--- src/rtl/agc_gain_ctrl.sv ---
// agc_gain_ctrl
//
// Closes the AGC loop behind the peak-to-peak detector. Each detector window
// (rising edge of found) compares the latched Vpp with a target window and
// steps an 8-bit gain code up (slow release) or down (fast attack) with
// saturation. A changed code is written to an MCP41xxx-style digital pot as a
// 16-bit SPI mode-0 frame {8'h11, gain}, MSB first. After reset the current
// code is written once so the pot matches gain.
//
// Ports
//   clk_sample  in   single clock
//   rst         in   asynchronous active-low reset
//   Vpp         in   12-bit peak-to-peak value, valid while found is high
//   found       in   window-complete strobe (level, one window per rising edge)
//   gain        out  current gain code
//   busy        out  high while a frame is being sent (LOAD..END)
//   upd_done    out  one-cycle pulse in the cycle busy falls
//   overrun     out  one-cycle pulse when a window arrives outside IDLE
//   pga_cs_n    out  pot chip select, active low
//   pga_sclk    out  serial clock, idle low
//   pga_sdi     out  serial data, changes only at the start of an SCLK low phase
//   state_dbg   out  current FSM state encoding
//
// Handshake: found is a level strobe; only its rising edge (win) is a request.
// A request is accepted only in IDLE; anywhere else it is dropped and flagged
// on overrun. There is no back-pressure toward the detector.
module agc_gain_ctrl #(
  parameter int TARGET_HI = 2800,
  parameter int TARGET_LO = 2200,
  parameter int GAIN_MIN  = 0,
  parameter int GAIN_MAX  = 255,
  parameter int GAIN_INIT = 128,
  parameter int STEP_UP   = 1,
  parameter int STEP_DN   = 4,
  parameter int CLK_DIV   = 4
) (
  input  logic        clk_sample,
  input  logic        rst,
  input  logic [11:0] Vpp,
  input  logic        found,
  output logic [7:0]  gain,
  output logic        busy,
  output logic        upd_done,
  output logic        overrun,
  output logic        pga_cs_n,
  output logic        pga_sclk,
  output logic        pga_sdi,
  output logic [2:0]  state_dbg
);

  typedef enum logic [2:0] {
    S_LOAD_PENDING = 3'd0,
    S_IDLE         = 3'd1,
    S_DECIDE       = 3'd2,
    S_LOAD         = 3'd3,
    S_SHIFT        = 3'd4,
    S_END          = 3'd5
  } state_t;

  localparam int CW = (CLK_DIV > 1) ? $clog2(CLK_DIV) : 1;
  localparam logic [CW-1:0] DIV_LAST    = CW'(CLK_DIV - 1);
  localparam logic [11:0]   HI          = 12'(TARGET_HI);
  localparam logic [11:0]   LO          = 12'(TARGET_LO);
  localparam logic [8:0]    MIN_PLUS_DN = 9'(GAIN_MIN + STEP_DN);
  localparam logic [8:0]    GMAX9       = 9'(GAIN_MAX);
  localparam logic [8:0]    STEP_UP9    = 9'(STEP_UP);
  localparam logic [7:0]    STEP_DN8    = 8'(STEP_DN);
  localparam logic [7:0]    GMIN8       = 8'(GAIN_MIN);
  localparam logic [7:0]    GMAX8       = 8'(GAIN_MAX);
  localparam logic [7:0]    GINIT8      = 8'(GAIN_INIT);
  localparam logic [7:0]    POT_WRITE   = 8'h11;

  state_t          state_q, state_d;
  logic            found_d;
  logic [11:0]     vpp_q, vpp_d;
  logic [7:0]      gain_q, gain_d;
  logic            busy_q, busy_d;
  logic            upd_done_q, upd_done_d;
  logic            overrun_q, overrun_d;
  logic            cs_n_q, cs_n_d;
  logic            sclk_q, sclk_d;
  logic            sdi_q, sdi_d;
  logic [3:0]      bit_idx_q, bit_idx_d;
  logic [CW-1:0]   div_cnt_q, div_cnt_d;

  logic            win;
  logic [8:0]      up_sum;
  logic [7:0]      gain_next;
  logic [15:0]     frame;

  assign win   = found & ~found_d;
  assign frame = {POT_WRITE, gain_q};

  // Gain step with 9-bit headroom so the saturation compares cannot wrap.
  always_comb begin
    up_sum    = {1'b0, gain_q} + STEP_UP9;
    gain_next = gain_q;
    if (vpp_q > HI) begin
      gain_next = ({1'b0, gain_q} < MIN_PLUS_DN) ? GMIN8 : (gain_q - STEP_DN8);
    end else if (vpp_q < LO) begin
      gain_next = (up_sum > GMAX9) ? GMAX8 : up_sum[7:0];
    end
  end

  always_ff @(posedge clk_sample or negedge rst) begin
    if (!rst) begin
      state_q    <= S_LOAD_PENDING;
      found_d    <= 1'b0;
      vpp_q      <= '0;
      gain_q     <= GINIT8;
      busy_q     <= 1'b0;
      upd_done_q <= 1'b0;
      overrun_q  <= 1'b0;
      cs_n_q     <= 1'b1;
      sclk_q     <= 1'b0;
      sdi_q      <= 1'b0;
      bit_idx_q  <= '0;
      div_cnt_q  <= '0;
    end else begin
      state_q    <= state_d;
      found_d    <= found;
      vpp_q      <= vpp_d;
      gain_q     <= gain_d;
      busy_q     <= busy_d;
      upd_done_q <= upd_done_d;
      overrun_q  <= overrun_d;
      cs_n_q     <= cs_n_d;
      sclk_q     <= sclk_d;
      sdi_q      <= sdi_d;
      bit_idx_q  <= bit_idx_d;
      div_cnt_q  <= div_cnt_d;
    end
  end

  always_comb begin
    state_d    = state_q;
    vpp_d      = vpp_q;
    gain_d     = gain_q;
    busy_d     = busy_q;
    upd_done_d = 1'b0;
    overrun_d  = 1'b0;
    cs_n_d     = cs_n_q;
    sclk_d     = sclk_q;
    sdi_d      = sdi_q;
    bit_idx_d  = bit_idx_q;
    div_cnt_d  = div_cnt_q;

    // Windows outside IDLE are dropped; gain is left alone.
    if (win && (state_q != S_IDLE)) begin
      overrun_d = 1'b1;
    end

    case (state_q)
      // Power-on sync: send the reset code once so the pot matches gain.
      S_LOAD_PENDING: begin
        busy_d  = 1'b1;
        state_d = S_LOAD;
      end
      S_IDLE: begin
        if (win) begin
          vpp_d   = Vpp;
          state_d = S_DECIDE;
        end
      end
      S_DECIDE: begin
        if (gain_next != gain_q) begin
          gain_d  = gain_next;
          busy_d  = 1'b1;
          state_d = S_LOAD;
        end else begin
          state_d = S_IDLE;
        end
      end
      S_LOAD: begin
        cs_n_d    = 1'b0;
        sclk_d    = 1'b0;
        sdi_d     = frame[15];
        bit_idx_d = 4'd15;
        div_cnt_d = '0;
        state_d   = S_SHIFT;
      end
      // Each bit: CLK_DIV cycles low then CLK_DIV cycles high. The next bit is
      // presented on the same edge that drops SCLK, so sdi is stable while high.
      S_SHIFT: begin
        if (div_cnt_q == DIV_LAST) begin
          div_cnt_d = '0;
          if (!sclk_q) begin
            sclk_d = 1'b1;
          end else begin
            sclk_d = 1'b0;
            if (bit_idx_q == 4'd0) begin
              state_d = S_END;
            end else begin
              bit_idx_d = bit_idx_q - 4'd1;
              sdi_d     = frame[bit_idx_q - 4'd1];
            end
          end
        end else begin
          div_cnt_d = div_cnt_q + 1'b1;
        end
      end
      S_END: begin
        sclk_d     = 1'b0;
        cs_n_d     = 1'b1;
        busy_d     = 1'b0;
        upd_done_d = 1'b1;
        state_d    = S_IDLE;
      end
      default: begin
        state_d = S_IDLE;
      end
    endcase
  end

  assign gain      = gain_q;
  assign busy      = busy_q;
  assign upd_done  = upd_done_q;
  assign overrun   = overrun_q;
  assign pga_cs_n  = cs_n_q;
  assign pga_sclk  = sclk_q;
  assign pga_sdi   = sdi_q;
  assign state_dbg = state_q;

endmodule

--- config.mk ---
export PLATFORM = ihp-sg13g2
export DESIGN_NAME = agc_gain_ctrl
export DESIGN_NICKNAME = d
export VERILOG_FILES = /design/src/rtl/agc_gain_ctrl.sv
export SDC_FILE = /design/constraint.sdc
export NUM_CORES = 1
export LEC_CHECK = 0
export ABC_AREA = 1
export BUFFER_PORTS_ARGS = -buffer_cell sg13g2_buf_2
export CAP_MARGIN = 20
export CORE_UTILIZATION = 45
export DETAILED_ROUTE_END_ITERATION = 10
export MAX_ROUTING_LAYER = Metal4
export PLACE_DENSITY_LB_ADDON = 0.25
export SYNTH_ARGS = -nofsm -noshare
export SYNTH_HDL_FRONTEND = slang
export SYNTH_SLANG_ARGS = --single-unit
--- constraint.sdc ---
create_clock -name clk_sample -period 2.3 [get_ports clk_sample]
set_input_delay 0.23 -clock clk_sample [delete_from_list [all_inputs] [get_ports clk_sample]]
set_output_delay 0.23 -clock clk_sample [all_outputs]
set_load 0.05 [all_outputs]
==> results.toml, run 1 <==
[floorplanning]
die-area_um2 = 15500
start_util_pct = 46.7
ios = 32
dieWidth_um = 124
coreArea_um2 = 7720
die_h_um = 124
rows = 23
well_tap_count = 0

[drt]
viasPerCell = 5.82
wl_per_cell_um = 21.2
dr.first_iter.drc_count = 84
first_pass_iters = 4
drc = 0
vias = 1722
ant_nets = 0
drt_wl_total_um = 6280

[worst_hold_path]
hp-start = "found"
hold_path.class = "primary input to register"
holdPathEnd = "found_d$_DFF_PN0_"
hold_depth = 1

[logic_synthesis]
synth-seq-cells = 36
synth_comb_area_leader = "simple AND/OR/NAND/NOR gates"
synth_warnings = 1
synth_most_common_cell = "nand2_1"
synth_seq_area_share_pct = 49.0
synthTopCellsByArea = "dfrbpq_1 49%, nand2_1 11%, mux2_1 5.0%"
netlist_area_um2 = 3600
synth.top_cells.by_count = "54 x nand2_1, 36 x dfrbpq_1, 28 x inv_1, 20 x nor2_1, 19 x nand3_1"
synth_top_cell_by_area = "dfrbpq_1"
syn_avg_cell_area_um2 = 14.8
yosysTopAreaCellShare_pct = 49.0
syn_nets = 258
synthFlopType = "dfrbpq_1"
synth-xor-area-share_pct = 1.61
synth_compound_area_share_pct = 10.6
synthSimpleGateAreaFrac_pct = 28.3
synthDistinctLibCells = 27
synth_cells = 243
synth_mux_area_share_pct = 5.04

[finish]
n_antenna_cell = 0
fin_cells = 296
stdcell_area_um2 = 4080
syn2layout_area_growth_pct = 13.2
final_nets = 309
fin_util_pct = 52.8
drive_above_1_share_pct = 17.9

[sta]
rsz0062_at_grt = "false"
drv_fanout = 0
finalSetupViolCount = 0
tns_ns = 0
final.min_clock_period_ns = 1.66
period_share_pct = 72.3
final_max_slew_viol_count = 0
relSlewSlack_pct = 88.8
timing.hold.ws_ns = 0.0986
tightest_slew_ns = 0.282
hold_viol = 0
clock.fmax_ghz = 0.601
finClkSkew_ns = 0.00390

[global_routing]
grt_pass1_vias = 1786
grtUsageTotal_pct = 8.32
antenna_found_initial = 0
grt-ovfl-total = 0
grt_max_degree = 9
grt_pass1_wl_um = 10400

[clock_network]
clk_pin_slew_worst_paths_ns = 0.04
htreeDepth = 3
cts_tree = "built"
cts-root-buf = "buf_4"
ctsResizeCount = 0
clock_sinks = 36
postCtsSetupBuffers = 0
clockBufferDepth = 2
clock_latency_ns = 0.22
hold_buffers = 0
cts_buffers = 9

[critical_path]
path_max_fanout = 8
critPathCaptureType = "register"
cp.required_ns = 2.40
cpMostUsedCell = "nand2_1"
reg2reg_depth = 14
cp-start-kind = "register"
worstPathCellList = "buf_1, nand2_1, nor3_1, nand2_1, nand2_1, nand2_1, nand2_2, a21oi_1, a21oi_1, nand3_1, nand2_2, buf_1, nand2_1, nand2_1"
r2r-end = "gain[4]$_DFFE_PN0P_"
cpPeakStageDelay_ns = 0.21
worstSetupPathType = "register to register"
worst_path_max_delay_cell = "dfrbpq_1"
crit_arrival_ns = 1.77
r2r_start = "gain[2]$_DFFE_PN0P_"
reg2reg_setup_slack_ns = 0.64

[placement]
place_area_um2 = 3920
io_buffers = 31
detailed_place_hpwl_um = 4820
place.gp.congestion = 0.608
dp_cells = 283

[power_and_ir_drop]
p_leak_nw = 242
ir_worst_vdd_v = 0.00354
pwr_density_cell_nw_per_um2 = 279

[flow_run]
maxCapViolCount = 0

[status]
status = "finished clean"
==> layer usage <==
layer	routed length [µm]	vias up	share of wire (%)	global-route usage, %
Metal1	-	933	-	-
Metal2	3190	771	51	14.2
Metal3	2990	18	48	10.1
Metal4	99	0	1.6	0
Metal5	0	-	0	-
==> state kept, by name, indices dropped and copies added, names as in the netlist <==
register / count
found_d: 1
pga_cs_n: 1
bit_idx_q: 4
div_cnt_q: 2
upd_done: 1
state_dbg: 3
pga_sclk: 1
overrun: 1
gain: 8
busy: 1
pga_sdi: 1
vpp_q: 12
==> logic make-up after synthesis <==
group | count (synthesis)
and+or+nand+nor | 123
AOI/OAI and AO/OA | 39
xor gates and xnor gates | 4
muxes | 10
DFF | 36
buffers and inverters | 31
==> cell usage in the layout (no fill, tap or decap) <==
cell and count:
buf_1 12, a22oi_1 6, a21o_1 2, buf_4 9
nor3_2 1, nand4_1 4, mux2_1 10, nor2b_1 3
nand2_1 54, and2_1 2, xnor2_1 3, nor2_1 20
a21oi_1 13, o21ai_1 16, nand3_1 19, xor2_1 1
a21oi_2 1, nand2b_1 3, nand2_2 8, inv_1 32
dfrbpq_1 36, buf_2 31, nor2_2 2, nor3_1 5
or2_1 1, a21o_2 1, and3_1 1
==> per-stage QoR <==
step / power, mW / worst slack (ns)
CTS: 1.15 / 0.640
finish: 1.14 / 0.636
global route: 1.18 / 0.364
global placement: 0.851 / 0.716
floorplan: 0.833 / 0.778
detailed placement: 0.851 / 0.664
==> cell type report <==
cell class | instances | area [µm²]
Clock inverter | 4 | 21.8
Fill cell | 460 | 3640
Inverter | 28 | 152
Timing Repair Buffer | 43 | 368
Clock buffer | 9 | 131
Sequential cell | 36 | 1760
Multi-Input combinational cell | 176 | 1640
==> how the worst max path moves through the flow <==
stage               cells after the start                 from             endpoint
global route                           14  gain[2]$_DFFE_PN0P_  gain[4]$_DFFE_PN0P_
global placement                       14  gain[2]$_DFFE_PN0P_  gain[2]$_DFFE_PN0P_
finish                                 14  gain[2]$_DFFE_PN0P_  gain[4]$_DFFE_PN0P_
CTS                                    14  gain[2]$_DFFE_PN0P_  gain[3]$_DFFE_PN0P_
detailed placement                     14  gain[2]$_DFFE_PN0P_  gain[5]$_DFFE_PN0P_
floorplan                              14  gain[2]$_DFFE_PN0P_  gain[2]$_DFFE_PN0P_
==> power by group <==
group          internal (mW)  switching [mW]  total [mW]
Combinational        0.00863          0.0118      0.0205
Sequential             0.821        0.000251       0.821
Clock                  0.148           0.148       0.297
==> critical path, delay by kind of cell (launching register included) <==
kind	cells	cell delay (ns)
simple gates	10	0.88
compound gates	2	0.16
buf+inv	2	0.30
flops	1	0.21
No activity file was read; power rests on OpenSTA's default activity.
==> inputs of run 2 (changes only) <==
==> constraint.sdc (replaced) <==
create_clock -name clk_sample -period 1.4 [get_ports clk_sample]
set_input_delay 0.14 -clock clk_sample [delete_from_list [all_inputs] [get_ports clk_sample]]
set_output_delay 0.14 -clock clk_sample [all_outputs]
set_load 0.05 [all_outputs]
==> results.toml, run 2 (same netlist as run 1, synthesis figures left out) <==
[drt]
vias = 1828
wl_per_cell_um = 20.3
ant_nets = 0
wl_metal3_um = 2780
viasPerCell = 5.42
drc = 0
wl_metal4_um = 149
drt_wl_total_um = 6840
first_pass_iters = 4
dr.first_iter.drc_count = 103
metal2_length_um = 3910

[floorplanning]
dieWidth_um = 124
die-area_um2 = 15500
coreArea_um2 = 7720
ios = 32
well_tap_count = 0
start_util_pct = 46.7
rows = 23
die_h_um = 124

[flow_run]
maxCapViolCount = 0

[placement]
dp_slack_ns = -0.0179
io_buffers = 31
place.gp.congestion = 0.589
dp_cells = 306
detailed_place_hpwl_um = 5280

[sta]
worst_slack_ns = -0.0137
hold_viol = 0
rsz0062_at_grt = "true"
final.min_clock_period_ns = 1.41
final_max_slew_viol_count = 0
tightest_slew_ns = 0.284
clock.fmax_ghz = 0.707
tns_ns = -0.0737
timing.hold.ws_ns = 0.0968
finClkSkew_ns = 0.00602
period_share_pct = 101
drv_fanout = 0
relSlewSlack_pct = 88.7
finalSetupViolCount = 8

[status]
status = "finished, violations left"
violations = "setup timing"

[clock_network]
clk_pin_slew_worst_paths_ns = 0.04
clockBufferDepth = 2
htreeDepth = 3
cts_buffers = 9
clock_sinks = 36
clock_latency_ns = 0.22
cts_tree = "built"
cts-root-buf = "buf_4"

[finish]
syn2layout_area_growth_pct = 25.2
n_antenna_cell = 0
final_nets = 347
layout_commonest_cell = "buf_1"
final_cell_mix = "47 x buf_1, 43 x nand2_1, 34 x buf_2"
largest_reg_flops = 12
largest_register = "vpp_q"
drive_above_1_share_pct = 24.9
fin_cells = 337
nFillCells = 451

[critical_path]
cp-start-kind = "register"
worstSetupPathType = "register to register"
cp.required_ns = 1.51
critPathCaptureType = "register"
crit_arrival_ns = 1.52
path_max_fanout = 8

[global_routing]
grtUsageTotal_pct = 8.85
grt_pass1_wl_um = 11100
antenna_found_initial = 0
grt_max_degree = 9
grt_pass1_vias = 1909
grt-ovfl-total = 0

[power_and_ir_drop]
pwr_density_cell_nw_per_um2 = 421
p_leak_nw = 218
finalPower_mw = 1.90
ir_worst_vdd_v = 0.00410

[worst_hold_path]
hold_path.class = "primary input to register"
-- run 2: cell types whose count changed in the layout (fill, tap and decap cells not counted), sizes merged --
cell / change
dlygate4sd3: +1
buf: +40
-- run 2: final timing paths --
kind / cells past startpoint / endpoint / from / slack [ns]
worst min-delay path: 3 / vpp_q[10]$_DFFE_PN0P_ / Vpp[10] / 0.1
worst min register to register: 2 / busy$_DFFE_PN0P_ / busy$_DFFE_PN0P_ / 0.31
max in group asynchronous: 3 / vpp_q[11]$_DFFE_PN0P_ / rst / 0.88
worst max register to register: 16 / gain[6]$_DFFE_PN0P_ / vpp_q[5]$_DFFE_PN0P_ / -0.01
min in group asynchronous: 1 / bit_idx_q[0]$_DFFE_PN0P_ / rst / 0.14
worst max-delay path: 16 / gain[6]$_DFFE_PN0P_ / vpp_q[5]$_DFFE_PN0P_ / -0.01
-- run 2: stage by stage --
step	cell area, µm²	util (%)
after floorplan	3620	-
after detailed placement	4130	53.4
after CTS	4380	56.8
after global placement	4130	53.4
final	4510	58.4
after global routing	4510	58.4
-- run 2: critical path: stages, from the launching register on --
cell and delay [ns]:
dfrbpq_2 0.20, nor2_2 0.06, nand2_2 0.05, nand2_2 0.03
nand2_2 0.06, nand2_2 0.05, buf_1 0.07, nor2_1 0.04
nor2_1 0.08, nand2_2 0.07, nand2_2 0.04, a21oi_2 0.05
a21oi_2 0.08, nand3_1 0.15, buf_2 0.15, nand3_1 0.05
nand2_1 0.05
-- run 2: metal layers --
metal	vias to the layer above	global-route usage (%)	part of all wire, %
Metal1	1015	-	-
Metal2	788	16.8	57
Metal3	25	9.46	41
Metal4	0	0.0607	2.2
Metal5	-	-	0
-- run 2: layout make-up --
class / count / area (µm²) / area share (%)
inverters: 28 / 152 / 3.38
multi-input cells: 176 / 1710 / 37.9
clock buffers: 12 / 152 / 3.38
flip-flops and latches: 36 / 1780 / 39.5
repair buffers: 81 / 691 / 15.3
clock inverters: 4 / 21.8 / 0.483
-- run 2: where the power goes --
group / internal [mW] / switching (mW)
Clock: 0.268 / 0.244
Combinational: 0.0164 / 0.0203
Sequential: 1.35 / 0.000450
-- run 2: what timing repair did --
| action | in CTS | in global routing |
|---|---|---|
| hold buffers | 1 | 0 |
| hold endpoints to repair | 1 | 0 |
| setup buffers | 7 | 7 |
| endpoints found under the setup margin | 8 | 10 |
| cloned | 0 | 0 |
| pin swaps | 2 | 9 |
| resized for setup | 3 | 20 |
==> inputs of run 3 (changes only) <==
--- a/config.mk
+++ b/config.mk
@@ -15,3 +15,4 @@
 export SYNTH_ARGS = -nofsm -noshare
 export SYNTH_HDL_FRONTEND = slang
 export SYNTH_SLANG_ARGS = --single-unit
+export TNS_END_PERCENT = 30
==> results.toml, run 3 (same netlist as run 1, synthesis figures left out) <==
[status]
status = "finished, violations left"
violations = "setup timing"

[placement]
io_buffers = 31
detailed_place_hpwl_um = 5280
place.gp.congestion = 0.589
dp_slack_ns = -0.0179
dp_cells = 306

[critical_path]
worst_path_max_delay_cell = "dfrbpq_2"
cp.required_ns = 1.51
cpPeakStageDelay_ns = 0.20
cp_num_buf_inv = 2
cp_top_family = "simple AND/OR/NAND/NOR gates"
r2r-end = "gain[6]$_DFFE_PN0P_"
r2r_start = "vpp_q[5]$_DFFE_PN0P_"
path_max_fanout = 8
reg2reg_setup_slack_ns = -0.01
cpMostUsedCell = "nand2_2"
cp-start-kind = "register"
worstSetupPathType = "register to register"
worstPathCellList = "nor2_2, nand2_2, nand2_2, nand2_2, nand2_2, buf_1, nor2_1, nor2_1, nand2_2, nand2_2, a21oi_2, a21oi_2, nand3_1, buf_2, nand3_1, nand2_1"
crit_arrival_ns = 1.52
reg2reg_depth = 16
critPathCaptureType = "register"

[worst_hold_path]
hold_path.class = "primary input to register"
hold_depth = 3
holdPathEnd = "vpp_q[10]$_DFFE_PN0P_"
hp-start = "Vpp[10]"

[finish]
n_antenna_cell = 0
layout_commonest_cell = "buf_1"
largest_register = "vpp_q"
drive_above_1_share_pct = 24.0
final_nets = 347
nFillCells = 452
fin_cells = 337
syn2layout_area_growth_pct = 24.9
final_cell_mix = "47 x buf_1, 46 x nand2_1, 34 x buf_2"
largest_reg_flops = 12

[drt]
wl_per_cell_um = 20.3
drt_wl_total_um = 6850
wl_metal3_um = 2800
viasPerCell = 5.48
vias = 1846
wl_metal4_um = 157
dr.first_iter.drc_count = 103
ant_nets = 0
first_pass_iters = 4
drc = 0
metal2_length_um = 3890

[floorplanning]
die_h_um = 124
die-area_um2 = 15500
well_tap_count = 0
ios = 32
dieWidth_um = 124
coreArea_um2 = 7720
rows = 23
start_util_pct = 46.7

[sta]
final_max_slew_viol_count = 0
finalSetupViolCount = 8
clock.fmax_ghz = 0.708
tightest_slew_ns = 0.284
period_share_pct = 101
worst_slack_ns = -0.0128
drv_fanout = 0
rsz0062_at_grt = "true"
hold_viol = 0
final.min_clock_period_ns = 1.41
finClkSkew_ns = 0.00510
relSlewSlack_pct = 88.7

[clock_network]
cts_buffers = 9
clockBufferDepth = 2
cts-root-buf = "buf_4"
htreeDepth = 3
cts_tree = "built"
clock_latency_ns = 0.22
clk_pin_slew_worst_paths_ns = 0.04
clock_sinks = 36

[global_routing]
metal2_usage_pct = 16.8
top_usage_layer = "Metal2"
antenna_found_initial = 0
grt-ovfl-total = 0
grt_max_degree = 9
grt_pass1_wl_um = 11100
gr-usage-metal3_pct = 9.46
grt_pass1_vias = 1909
grtUsagemetal4_pct = 0.0607
grtUsageTotal_pct = 8.85

[power_and_ir_drop]
p_leak_nw = 219
pwr_density_cell_nw_per_um2 = 422
ir_worst_vdd_v = 0.00410

[flow_run]
maxCapViolCount = 0
run 3: changes by cell type in the layout (fill, tap and decap cells not counted):
cell,before,now
nand2_1,43,46
nand2_2,19,16
run 3: timing repair:
action                                 4_1_cts  5_1_grt
pin swaps                                    2        9
hold buffers                                 1        0
setup buffers                                7        7
setup endpoints to repair                    8       10
endpoints found under the hold margin        1        0
gates resized for setup                      3       17
run 3: power breakdown:
| group | internal, mW | total (mW) | switching (mW) |
|---|---|---|---|
| clock network | 0.268 | 0.513 | 0.245 |
| registers | 1.35 | 1.35 | 0.000450 |
| logic | 0.0164 | 0.0367 | 0.0203 |
| total | 1.63 | 1.90 | 0.266 |
run 3: worst max-delay path by stage:
| stage | startpoint | end | slack [ns] | cells after the start |
|---|---|---|---|---|
| final | vpp_q[5]$_DFFE_PN0P_ | gain[6]$_DFFE_PN0P_ | -0.01 | 16 |
| after global routing | vpp_q[5]$_DFFE_PN0P_ | gain[0]$_DFFE_PN0P_ | -0.15 | 13 |
| after CTS | vpp_q[5]$_DFFE_PN0P_ | gain[7]$_DFFE_PN1P_ | 0.002 | 14 |
| after detailed placement | vpp_q[8]$_DFFE_PN0P_ | gain[4]$_DFFE_PN0P_ | -0.02 | 13 |
| after global placement | vpp_q[8]$_DFFE_PN0P_ | gain[4]$_DFFE_PN0P_ | 0.01 | 13 |
| after floorplan | gain[2]$_DFFE_PN0P_ | gain[0]$_DFFE_PN0P_ | -0.007 | 13 |
run 3: metrics by stage:
stage | instance area [µm²] | TNS (ns) | total power [mW] | utilization, % | hold WS [ns]
global placement | 4130 | 0 | 1.40 | 53.4 | 0.239
finish | 4500 | -0.0664 | 1.90 | 58.3 | 0.0967
detailed placement | 4130 | -0.117 | 1.40 | 53.4 | 0.239
CTS | 4380 | 0 | 1.91 | 56.8 | 0.0846
global route | 4500 | -1.26 | 1.96 | 58.3 | 0.0654
floorplan | 3620 | -0.0160 | 1.37 | - | 0.172
run 3: tightest hold or removal path: stages:
cell and delay [ns]:
buf_2 0.05, nor2_1 0.03, a21oi_1 0.04
run 3: layout make-up:
class | count | area [µm²] | area share, %
Inverter | 28 | 152 | 3.39
Multi-Input combinational cell | 176 | 1700 | 37.8
Clock buffer | 12 | 152 | 3.39
Timing Repair Buffer | 81 | 691 | 15.4
Clock inverter | 4 | 21.8 | 0.484
Sequential cell | 36 | 1780 | 39.6
run 3: layer usage:
metal,share of wire (%),up-vias
Metal3,41,28
Metal1,-,1015
Metal4,2.3,0
Metal2,57,803
Metal5,0,-
